`src/rtl/mmio_uart_tx.sv`:
```
// mmio_uart_tx: snoops the CPU store bus, queues bytes written to TX_ADDR
// and serialises them 8N1 on tx. STATUS_ADDR bit 0 clears the sticky overflow.
module mmio_uart_tx #(
   parameter logic [31:0] TX_ADDR      = 32'd64,
   parameter logic [31:0] STATUS_ADDR  = 32'd65,
   parameter int unsigned DEPTH        = 8,
   parameter int unsigned CLKS_PER_BIT = 16
) (
   input  logic        clk,
   input  logic        reset,
   input  logic        memwrite,
   input  logic [31:0] dataadr,
   input  logic [31:0] writedata,
   output logic [31:0] status,
   output logic        tx
);

   localparam int unsigned AW = $clog2(DEPTH);
   localparam int unsigned PW = AW + 1;
   localparam int unsigned CW = (CLKS_PER_BIT > 1) ? $clog2(CLKS_PER_BIT) : 1;
   localparam logic [CW-1:0] BAUD_LAST = CW'(CLKS_PER_BIT - 1);

   typedef enum logic [1:0] {IDLE, START, DATA, STOP} state_e;

   state_e        state_q;
   logic [CW-1:0] baud_q;
   logic [2:0]    bit_q;
   logic [7:0]    sh_q;
   logic          tx_q;
   logic          overflow_q;
   logic          overflow_d;
   logic [PW-1:0] wr_ptr_q;
   logic [PW-1:0] rd_ptr_q;
   logic [7:0]    mem_q [DEPTH];

   logic          fifo_empty;
   logic          fifo_full;
   logic          push_req;
   logic          push;
   logic          drop;
   logic          clr;
   logic          baud_done;
   logic          pop;
   logic [7:0]    head;
   logic          busy;
   logic          unused_bits;

   assign fifo_empty = (wr_ptr_q == rd_ptr_q);
   assign fifo_full  = (wr_ptr_q[AW] != rd_ptr_q[AW]) &&
                       (wr_ptr_q[AW-1:0] == rd_ptr_q[AW-1:0]);

   assign push_req = memwrite && (dataadr == TX_ADDR);
   assign push     = push_req && !fifo_full;
   assign drop     = push_req && fifo_full;
   assign clr      = memwrite && (dataadr == STATUS_ADDR) && writedata[0];

   assign baud_done = (baud_q == BAUD_LAST);
   assign pop       = !fifo_empty &&
                      ((state_q == IDLE) || ((state_q == STOP) && baud_done));
   assign head      = mem_q[rd_ptr_q[AW-1:0]];

   assign busy        = (state_q != IDLE);
   assign status      = {28'b0, overflow_q, fifo_full, fifo_empty, busy};
   assign tx          = tx_q;
   assign unused_bits = ^writedata[31:8];

   // Sticky overflow: a dropped push outranks a same-cycle clear
   always_comb begin
      overflow_d = overflow_q;
      if (clr)  overflow_d = 1'b0;
      if (drop) overflow_d = 1'b1;
   end

   // Overflow flag and FIFO pointers
   always_ff @(posedge clk or posedge reset) begin
      if (reset) begin
         overflow_q <= 1'b0;
         wr_ptr_q   <= '0;
         rd_ptr_q   <= '0;
      end else begin
         overflow_q <= overflow_d;
         if (push) wr_ptr_q <= wr_ptr_q + PW'(1);
         if (pop)  rd_ptr_q <= rd_ptr_q + PW'(1);
      end
   end

   // FIFO storage; contents are don't-care while the slot is unoccupied
   always_ff @(posedge clk) begin
      if (push) mem_q[wr_ptr_q[AW-1:0]] <= writedata[7:0];
   end

   // Transmit FSM: start bit, 8 data bits LSB first, stop bit
   always_ff @(posedge clk or posedge reset) begin
      if (reset) begin
         state_q <= IDLE;
         baud_q  <= '0;
         bit_q   <= '0;
         sh_q    <= '0;
         tx_q    <= 1'b1;
      end else begin
         unique case (state_q)
            IDLE: begin
               tx_q   <= 1'b1;
               baud_q <= '0;
               bit_q  <= '0;
               if (!fifo_empty) begin
                  sh_q    <= head;
                  tx_q    <= 1'b0;
                  state_q <= START;
               end
            end
            START: begin
               if (baud_done) begin
                  baud_q  <= '0;
                  bit_q   <= '0;
                  tx_q    <= sh_q[0];
                  sh_q    <= {1'b0, sh_q[7:1]};
                  state_q <= DATA;
               end else begin
                  baud_q <= baud_q + CW'(1);
               end
            end
            DATA: begin
               if (baud_done) begin
                  baud_q <= '0;
                  if (bit_q == 3'd7) begin
                     tx_q    <= 1'b1;
                     state_q <= STOP;
                  end else begin
                     tx_q  <= sh_q[0];
                     sh_q  <= {1'b0, sh_q[7:1]};
                     bit_q <= bit_q + 3'd1;
                  end
               end else begin
                  baud_q <= baud_q + CW'(1);
               end
            end
            STOP: begin
               if (baud_done) begin
                  baud_q <= '0;
                  bit_q  <= '0;
                  if (!fifo_empty) begin
                     sh_q    <= head;
                     tx_q    <= 1'b0;
                     state_q <= START;
                  end else begin
                     tx_q    <= 1'b1;
                     state_q <= IDLE;
                  end
               end else begin
                  baud_q <= baud_q + CW'(1);
               end
            end
            default: begin
               tx_q    <= 1'b1;
               state_q <= IDLE;
            end
         endcase
      end
   end

endmodule

```
`config.mk`:
```
export PLATFORM = asap7
export DESIGN_NAME = mmio_uart_tx
export DESIGN_NICKNAME = d
export VERILOG_FILES = /design/src/rtl/mmio_uart_tx.sv
export SDC_FILE = /design/constraint.sdc
export NUM_CORES = 1
export LEC_CHECK = 0
export BUFFER_PORTS_ARGS = -buffer_cell BUFx4_ASAP7_75t_R
export CORE_MARGIN = 1.5
export CORE_UTILIZATION = 45
export CORNER = BC
export DETAILED_ROUTE_END_ITERATION = 6
export MAX_ROUTING_LAYER = M5
export PLACE_DENSITY_LB_ADDON = 0.25
export SETUP_SLACK_MARGIN = 20.0
export SKIP_CTS_REPAIR_TIMING = 1
export SLEW_MARGIN = 20
export SYNTH_ARGS = -nofsm -noshare
export SYNTH_HDL_FRONTEND = slang
export SYNTH_SLANG_ARGS = --single-unit
export TNS_END_PERCENT = 5
```
`constraint.sdc`:
```
# times in ps, capacitances in fF
create_clock -name clk -period 250 [get_ports clk]
set_clock_uncertainty 20 [all_clocks]
set_input_delay 50 -clock clk [delete_from_list [all_inputs] [get_ports clk]]
set_output_delay 50 -clock clk [all_outputs]
set_load 1 [all_outputs]
```
==> qor.yml, run 1 <==
synth_area_sq_um: 72.2
drc_errors: 0
start_kind: "register"
worst_path_largest_cell_delay_ps: 45
wirelength_um: 1460
hp-class: "input pin to register"
hold_path_depth: 2
htreeDepth: 3
num_vias: 5047
whs_ps: 3.08
synth_largest_area_cell: "DFFHQNx1"
synth_warnings: 1
synthArstFlopShare_pct: 29.7
crit_type: "register to primary output"
core-area_sq_um: 157
ios: 100
wl_per_cell_um: 1.93
drv_slew: 0
dpl_cell_area_sq_um: 79.4
die-width_um: 15.7
first_global_vias: 4768
max-cap-violations: 0
fin_util_pct: 54.2
hold_viol_final: 0
die_h_um: 15.7
status: "complete, but fails checks"
cp-end-kind: "primary output"
ir_drop_mv: 3.47
cpMaxStageDelayCell: "DFFASRHQNx1"
crit_arrival_ps: 192
setup_viol: 3
syn_area_per_cell_sq_um: 0.130
area_growth_pct: 17.8
fillers: 836
yosysSeqAreaShare_pct: 40.0
area.sequential_sq_um: 28.9
cts_tree: "built"
drive_above_1_share_pct: 37.4
final_area_sq_um: 85.0
max_freq_mhz: 3820
failed_checks: "setup timing"
vias_per_cell: 6.67
ant_nets: 0
drtPass1Iterations: 4
max_slew.worst_pin.slew_ps: 96.2
root_buffer: "BUFx4"
yosys-top-cells-area: "DFFHQNx1, DFFASRHQNx1, AO21x1, OA21x2, BUFx2"
path_common_cell: "BUFx6f"
multi_input_area_sq_um: 35.0
start_util_pct: 46.0
grt_pass1_wl_um: 2290
fin_ws_ps: -11.8
synthCells: 556
rr_worst_depth: 8
diodes: 0
synth_top_cell_area_share_pct: 25.9
fin_nets: 728
dp_hpwl_um: 1090
first_iter_violations: 121
routabilityCongestion: 0.598
synth_ff_type: "DFFHQNx1"
ys_seq_elements: 91
grt_max_degree: 35
synth.most_common_cell: "AO21x1"
overflow: 0
crit_path_max_fanout: 8
clk_pin_slew_ps: 20
setup_tns_ps: -25.2
period_share_pct: 105
port_buffers: 47
cts_buffer_depth: 2
p_per_area_nw_per_um2: 10600
period_minus_slack_ps: 262
rsz0062_at_grt: "true"
clk_latency_ps: 50
grt_usage_pct: 9.37
die_area_sq_um: 245
worstPathRequired_ps: 180
p_leak_nw: 61.3
clock-sinks: 91
synth.distinct_cells: 34
synth_common_cells: "AO21x1, DFFHQNx1, INVx1"
relSlewSlack_pct: 69.9
cts-buffers-inserted: 9
cp_cell_sequence: "BUFx3 > XNOR2x1 > AND4x2 > BUFx6f > BUFx6f"
row_count: 46
-- logic make-up after synthesis --
family	after synthesis	synth area share [%]
DFF	91	40.0
and+or+nand+nor	119	15.7
buffers and inverters	130	11.8
other	2	0.121
AOI/OAI and AO/OA	196	28.3
xor gates and xnor gates	18	4.12
-- worst max-delay path, delay by kind of cell, from the launching register on --
family                 cells  cell delay, ps
XOR/XNOR                   1              19
AND/OR/NAND/NOR            1              31
buffers and inverters      3              48
flip-flops                 1              45
-- cell usage in the layout, fill, tap and decap left out, types with 2 or more instances in the layout --
cell type,Yosys,layout
OR4x2,0,2
OA211x2,23,23
DFFHQNx1,64,64
XOR2x1,3,3
BUFx2,47,2
BUFx6f,9,19
AND3x1,13,13
TIEHIx1,1,27
XNOR2x2,8,8
OR4x1,8,6
NAND2x1,30,29
AND2x4,2,3
AO32x1,4,4
DFFASRHQNx1,27,27
AO21x2,8,8
XNOR2x1,3,3
BUFx3,10,42
AOI22x1,8,8
INVx1,63,61
OA21x2,39,39
AND4x2,0,8
AND5x1,3,3
AND2x2,21,20
BUFx4,0,54
AND4x1,10,2
OR3x1,6,6
BUFx4f,1,2
AO21x1,76,76
AOI21x1,26,26
XOR2x2,4,4
NOR2x1,18,18
OAI21x1,5,5
TIELOx1,1,28
NAND2x2,7,8
AO221x1,6,6
-- power by group --
part           leakage, nW  internal (mW)  switching [mW]
combinational         47.2         0.0228          0.0249
clock                 1.59          0.188           0.182
sequential            12.5          0.485  0.000000000520
-- state kept, by name, indices dropped and copies added, names as in the netlist --
name,count
bit_q,3
wr_ptr_q,4
baud_q,4
state_q,2
mem_q,64
sh_q,8
overflow_q,1
rd_ptr_q,4
tx,1
-- per-stage QoR --
| step | total power, mW | worst slack, ps | std cells |
|---|---|---|---|
| after floorplan | 0.529 | 18.2 | 609 |
| after global placement | 0.551 | 3.88 | 713 |
| after detailed placement | 0.552 | 2.48 | 713 |
| after CTS | 0.907 | -42.5 | 728 |
| after global routing | 0.925 | -18.6 | 757 |
| final | 0.903 | -11.8 | 757 |
-- routing by layer --
layer | GRT usage [%] | wire, um | vias to the layer above
M7 | - | 0 | -
M6 | - | 0 | 0
M5 | 1.98 | 50 | 0
M4 | 2.84 | 113 | 46
M3 | 14.6 | 739 | 226
M2 | 15.6 | 560 | 2777
M1 | - | - | 1998
-- area by class of cell --
cell class                 count  area share, %
clock buffer                  14           2.18
clock inverter                 1         0.0857
inverter                      63           3.31
multi-input combinational    333           41.1
sequential                    91           34.0
tap                           92           3.15
tie                           55           2.83
timing repair buffer         108           13.4
-- final timing paths --
kind,start,end,slack (ps)
max,wr_ptr_q[1]$_DFFE_PP0P_,status[1],-12
max reg2reg,rd_ptr_q[0]$_DFFE_PP0P_,wr_ptr_q[3]$_DFFE_PP0P_,-4
min in group asynchronous,reset,rd_ptr_q[2]$_DFFE_PP0P_,6
min reg2reg,sh_q[1]$_DFFE_PP0P_,sh_q[1]$_DFFE_PP0P_,18
min,writedata[3],mem_q[6][3]$_DFFE_PP_,3
max in group asynchronous,reset,bit_q[0]$_DFFE_PP0P_,145
(Power assumes the default switching activity.)
==> inputs of run 2 (changes only) <==
CTS_BUF_LIST = BUFx8_ASAP7_75t_R   (was not set)
clock period = 220 ps   (was 250 ps; I/O delays follow)
==> qor.yml, run 2 (synthesis gave the netlist of run 1 again) <==
dp.cells: 738
ios: 100
wl_m4_um: 103
cts-buffers-inserted: 9
port_buffers: 47
setup_viol: 68
p_leak_nw: 65.0
row_count: 46
clk_pin_slew_ps: 14
drv_slew: 0
overflow: 0
vias_per_cell: 6.57
fin_nets: 745
root_buffer: "BUFx8"
crit_type: "register to primary output"
htreeDepth: 3
max_slew.worst_pin.slew_ps: 78.5
hold_viol_final: 0
core-area_sq_um: 157
drtPass1Iterations: 4
start_util_pct: 46.0
failed_checks: "setup timing"
cts_tree: "built"
worst_path_largest_cell_delay_ps: 48
rsz0062_at_grt: "true"
mostFrequentLayoutCells: "AO21x1, INVx1, DFFHQNx1, BUFx3, BUFx4"
multi_input_area_sq_um: 35.1
layout_commonest_cell: "AO21x1"
p_per_area_nw_per_um2: 12300
cp_cell_sequence: "BUFx3 > XOR2x1 > OR4x2 > BUFx6f > INVx3 > BUFx6f"
clock-sinks: 91
fin_ws_ps: -34.9
wl_m2_um: 583
die_h_um: 15.7
wl_m3_um: 737
relSlewSlack_pct: 75.5
crit_path_max_fanout: 5
status: "complete, but fails checks"
ant_nets: 0
period_minus_slack_ps: 255
area_growth_pct: 21.5
die_area_sq_um: 245
clk_latency_ps: 42
first_global_vias: 4787
diodes: 0
area.sequential_sq_um: 28.9
drive_above_1_share_pct: 38.4
setup_tns_ps: -938
max-cap-violations: 0
grt_pass1_wl_um: 2320
drc_errors: 0
largest_reg_flops: 64
power_mw: 1.08
cpMaxStageDelayCell: "DFFASRHQNx1"
routabilityCongestion: 0.592
first_iter_violations: 142
wl_per_cell_um: 1.92
final_cells: 775
num_vias: 5090
wirelength_um: 1490
die-width_um: 15.7
start_kind: "register"
grt_usage_pct: 9.63
path_common_cell: "BUFx6f"
grt_max_degree: 29
cp-end-kind: "primary output"
ir_drop_mv: 4.34
crit_arrival_ps: 191
cts_buffer_depth: 2
hp-class: "input pin to asynchronous set/reset pin"
max_freq_mhz: 3920
period_share_pct: 116
whs_ps: 2.75
dp_hpwl_um: 1150
fillers: 824
worstPathRequired_ps: 156
## run 2: cell count changes in the layout (fill, tap and decap cells not counted), sizes merged
cell / previous run / this run
BUF: 122 / 136
INV: 64 / 67
NAND2: 37 / 38
## run 2: metrics by stage
step           util [%]  setup WS [ps]  area, sq um
6_report           55.9          -34.9         87.7
5_1_grt            55.9          -40.8         87.7
4_1_cts            53.8          -55.9         84.4
3_3_place_gp       52.3          -16.3         82.1
2_1_floorplan         -          -8.46         74.6
3_5_place_dp       52.3          -16.4         82.1
## run 2: worst paths after layout
path | to | slack (ps) | startpoint | depth (start not counted)
setup / recovery | status[2] | -35 | rd_ptr_q[0]$_DFFE_PP0P_ | 6
hold / removal | state_q[0]$_DFFE_PP0P_ | 3 | reset | 2
max in group asynchronous | wr_ptr_q[0]$_DFFE_PP0P_ | 128 | reset | 3
setup reg to reg | mem_q[7][3]$_DFFE_PP_ | -16 | rd_ptr_q[0]$_DFFE_PP0P_ | 9
min in group clk | mem_q[0][3]$_DFFE_PP_ | 7 | writedata[3] | 2
hold reg to reg | sh_q[5]$_DFFE_PP0P_ | 18 | sh_q[5]$_DFFE_PP0P_ | 1
## run 2: critical path, delay by kind of cell, from the launching register on
kind	cells	cell delay, ps
XOR/XNOR	1	16
flip-flops	1	48
buffers and inverters	4	50
AND/OR/NAND/NOR	1	33
## run 2: area by class of cell
| cell class | count | share of cell area (%) |
|---|---|---|
| clock buffer | 12 | 2.39 |
| clock inverter | 4 | 0.249 |
| inverter | 63 | 3.17 |
| multi-input combinational | 334 | 40.0 |
| sequential | 91 | 32.9 |
| tap | 92 | 3.06 |
| tie | 55 | 2.74 |
| timing repair buffer | 124 | 15.4 |
## run 2: power by group
part	total, mW	internal (mW)	switching, mW
Clock	0.465	0.252	0.214
Sequential	0.555	0.555	0.000000000523
Combinational	0.0553	0.0270	0.0283
Total	1.08	0.834	0.242
## run 2: metal layers
metal  up-vias  global-route usage [%]  part of all wire, %
M2        2764                    16.1                   39
M7           -                       -                    0
M4          51                    2.28                  6.9
M3         242                    14.8                   50
M1        2033                       -                    -
M5           0                    2.89                  4.3
M6           0                       -                    0
==> inputs of run 3 (changes only) <==
MAX_ROUTING_LAYER = not set   (was M5)
==> qor.yml, run 3 (synthesis gave the netlist of run 1 again) <==
setup_viol: 76
overflow: 0
wl_per_cell_um: 1.91
grt_usage_pct: 7.30
hp-class: "input pin to asynchronous set/reset pin"
root_buffer: "BUFx8"
core-area_sq_um: 157
cp-end-kind: "primary output"
die_area_sq_um: 245
clock-sinks: 91
fin_ws_ps: -36.2
rr_worst_depth: 9
wirelength_um: 1490
area_growth_pct: 21.9
r2r_end: "mem_q[2][1]$_DFFE_PP_"
ir_drop_mv: 4.29
rsz0062_at_grt: "true"
ant_nets: 0
clk_latency_ps: 43
max_freq_mhz: 3900
period_share_pct: 116
p_leak_nw: 65.4
start_kind: "register"
start_util_pct: 46.0
hold_viol_final: 0
fin_util_pct: 56.1
p_per_area_nw_per_um2: 12200
final_area_sq_um: 88.0
ios: 100
failed_checks: "setup timing"
dp.cells: 738
final_cells: 778
cts_tree: "built"
power_mw: 1.08
diodes: 0
max_slew.worst_pin.slew_ps: 80.1
crit_path_max_fanout: 5
layout_commonest_cell: "AO21x1"
reg2reg_from: "rd_ptr_q[0]$_DFFE_PP0P_"
period_minus_slack_ps: 256
crit_arrival_ps: 192
fin_nets: 748
htreeDepth: 3
drtPass1Iterations: 4
drive_above_1_share_pct: 38.9
drc_errors: 0
cts_buffer_depth: 2
first_iter_violations: 130
cts-buffers-inserted: 9
fillers: 829
dpl_cell_area_sq_um: 82.1
max-cap-violations: 0
relSlewSlack_pct: 75.0
dp_hpwl_um: 1150
mostFrequentLayoutCells: "AO21x1, INVx1, DFFHQNx1, BUFx3, BUFx4"
startpoint: "rd_ptr_q[0]$_DFFE_PP0P_"
drv_slew: 0
grt_max_degree: 29
clk_pin_slew_ps: 15
r2r_slack_ps: -18
vias_per_cell: 6.68
first_global_vias: 4790
routabilityCongestion: 0.546
setup_tns_ps: -1122
worstPathRequired_ps: 156
status: "complete, but fails checks"
largest_reg_flops: 64
crit_type: "register to primary output"
die_h_um: 15.7
die-width_um: 15.7
port_buffers: 47
row_count: 46
post-place-ws_ps: -16.4
grt_pass1_wl_um: 2320
num_vias: 5195
whs_ps: 0.831
==> run 3: cell count changes in the layout (fill, tap and decap cells not counted) <==
cell | previous run | this run
AND2x2 | 20 | 18
AND2x4 | 3 | 5
BUFx12f | 3 | 1
BUFx3 | 50 | 53
BUFx4f | 2 | 1
BUFx6f | 25 | 29
NAND2x1 | 29 | 27
NAND2x2 | 9 | 10
==> run 3: where the power goes <==
group | switching [mW] | internal [mW] | leakage, nW
registers | 0.000000000568 | 0.555 | 12.5
logic | 0.0283 | 0.0270 | 50.9
clock network | 0.214 | 0.252 | 1.94
total | 0.243 | 0.834 | 65.4
==> run 3: routing by layer <==
| metal | GRT usage [%] | routed length, um | vias to the layer above |
|---|---|---|---|
| M1 | - | - | 2040 |
| M2 | 15.8 | 580 | 2835 |
| M3 | 15.0 | 744 | 267 |
| M4 | 2.68 | 112 | 53 |
| M5 | 2.04 | 48 | 0 |
| M6 | 0 | 0 | 0 |
| M7 | 0 | 0 | - |
==> run 3: area by class of cell <==
class,count,area (sq um),area share (%)
Clock buffer,12,2.10,2.39
Clock inverter,4,0.219,0.249
Inverter,63,2.78,3.16
Multi-Input combinational cell,333,35.2,40.0
Sequential cell,91,28.9,32.8
Tap cell,92,2.68,3.05
Tie cell,55,2.41,2.73
Timing Repair Buffer,128,13.7,15.6
==> run 3: worst max path at each step <==
| stage | to | cells past startpoint |
|---|---|---|
| 4_1_cts | status[2] | 5 |
| 2_1_floorplan | rd_ptr_q[3]$_DFFE_PP0P_ | 6 |
| 5_1_grt | status[2] | 6 |
| 3_5_place_dp | mem_q[3][6]$_DFFE_PP_ | 8 |
| 6_report | status[2] | 6 |
| 3_3_place_gp | mem_q[3][2]$_DFFE_PP_ | 7 |
==> run 3: critical path, cell delays in order (launching register included) <==
cell         delay (ps)
DFFASRHQNx1          49
BUFx3                19
XOR2x1               16
OR4x2                34
BUFx6f               16
INVx3                 5
BUFx6f               10
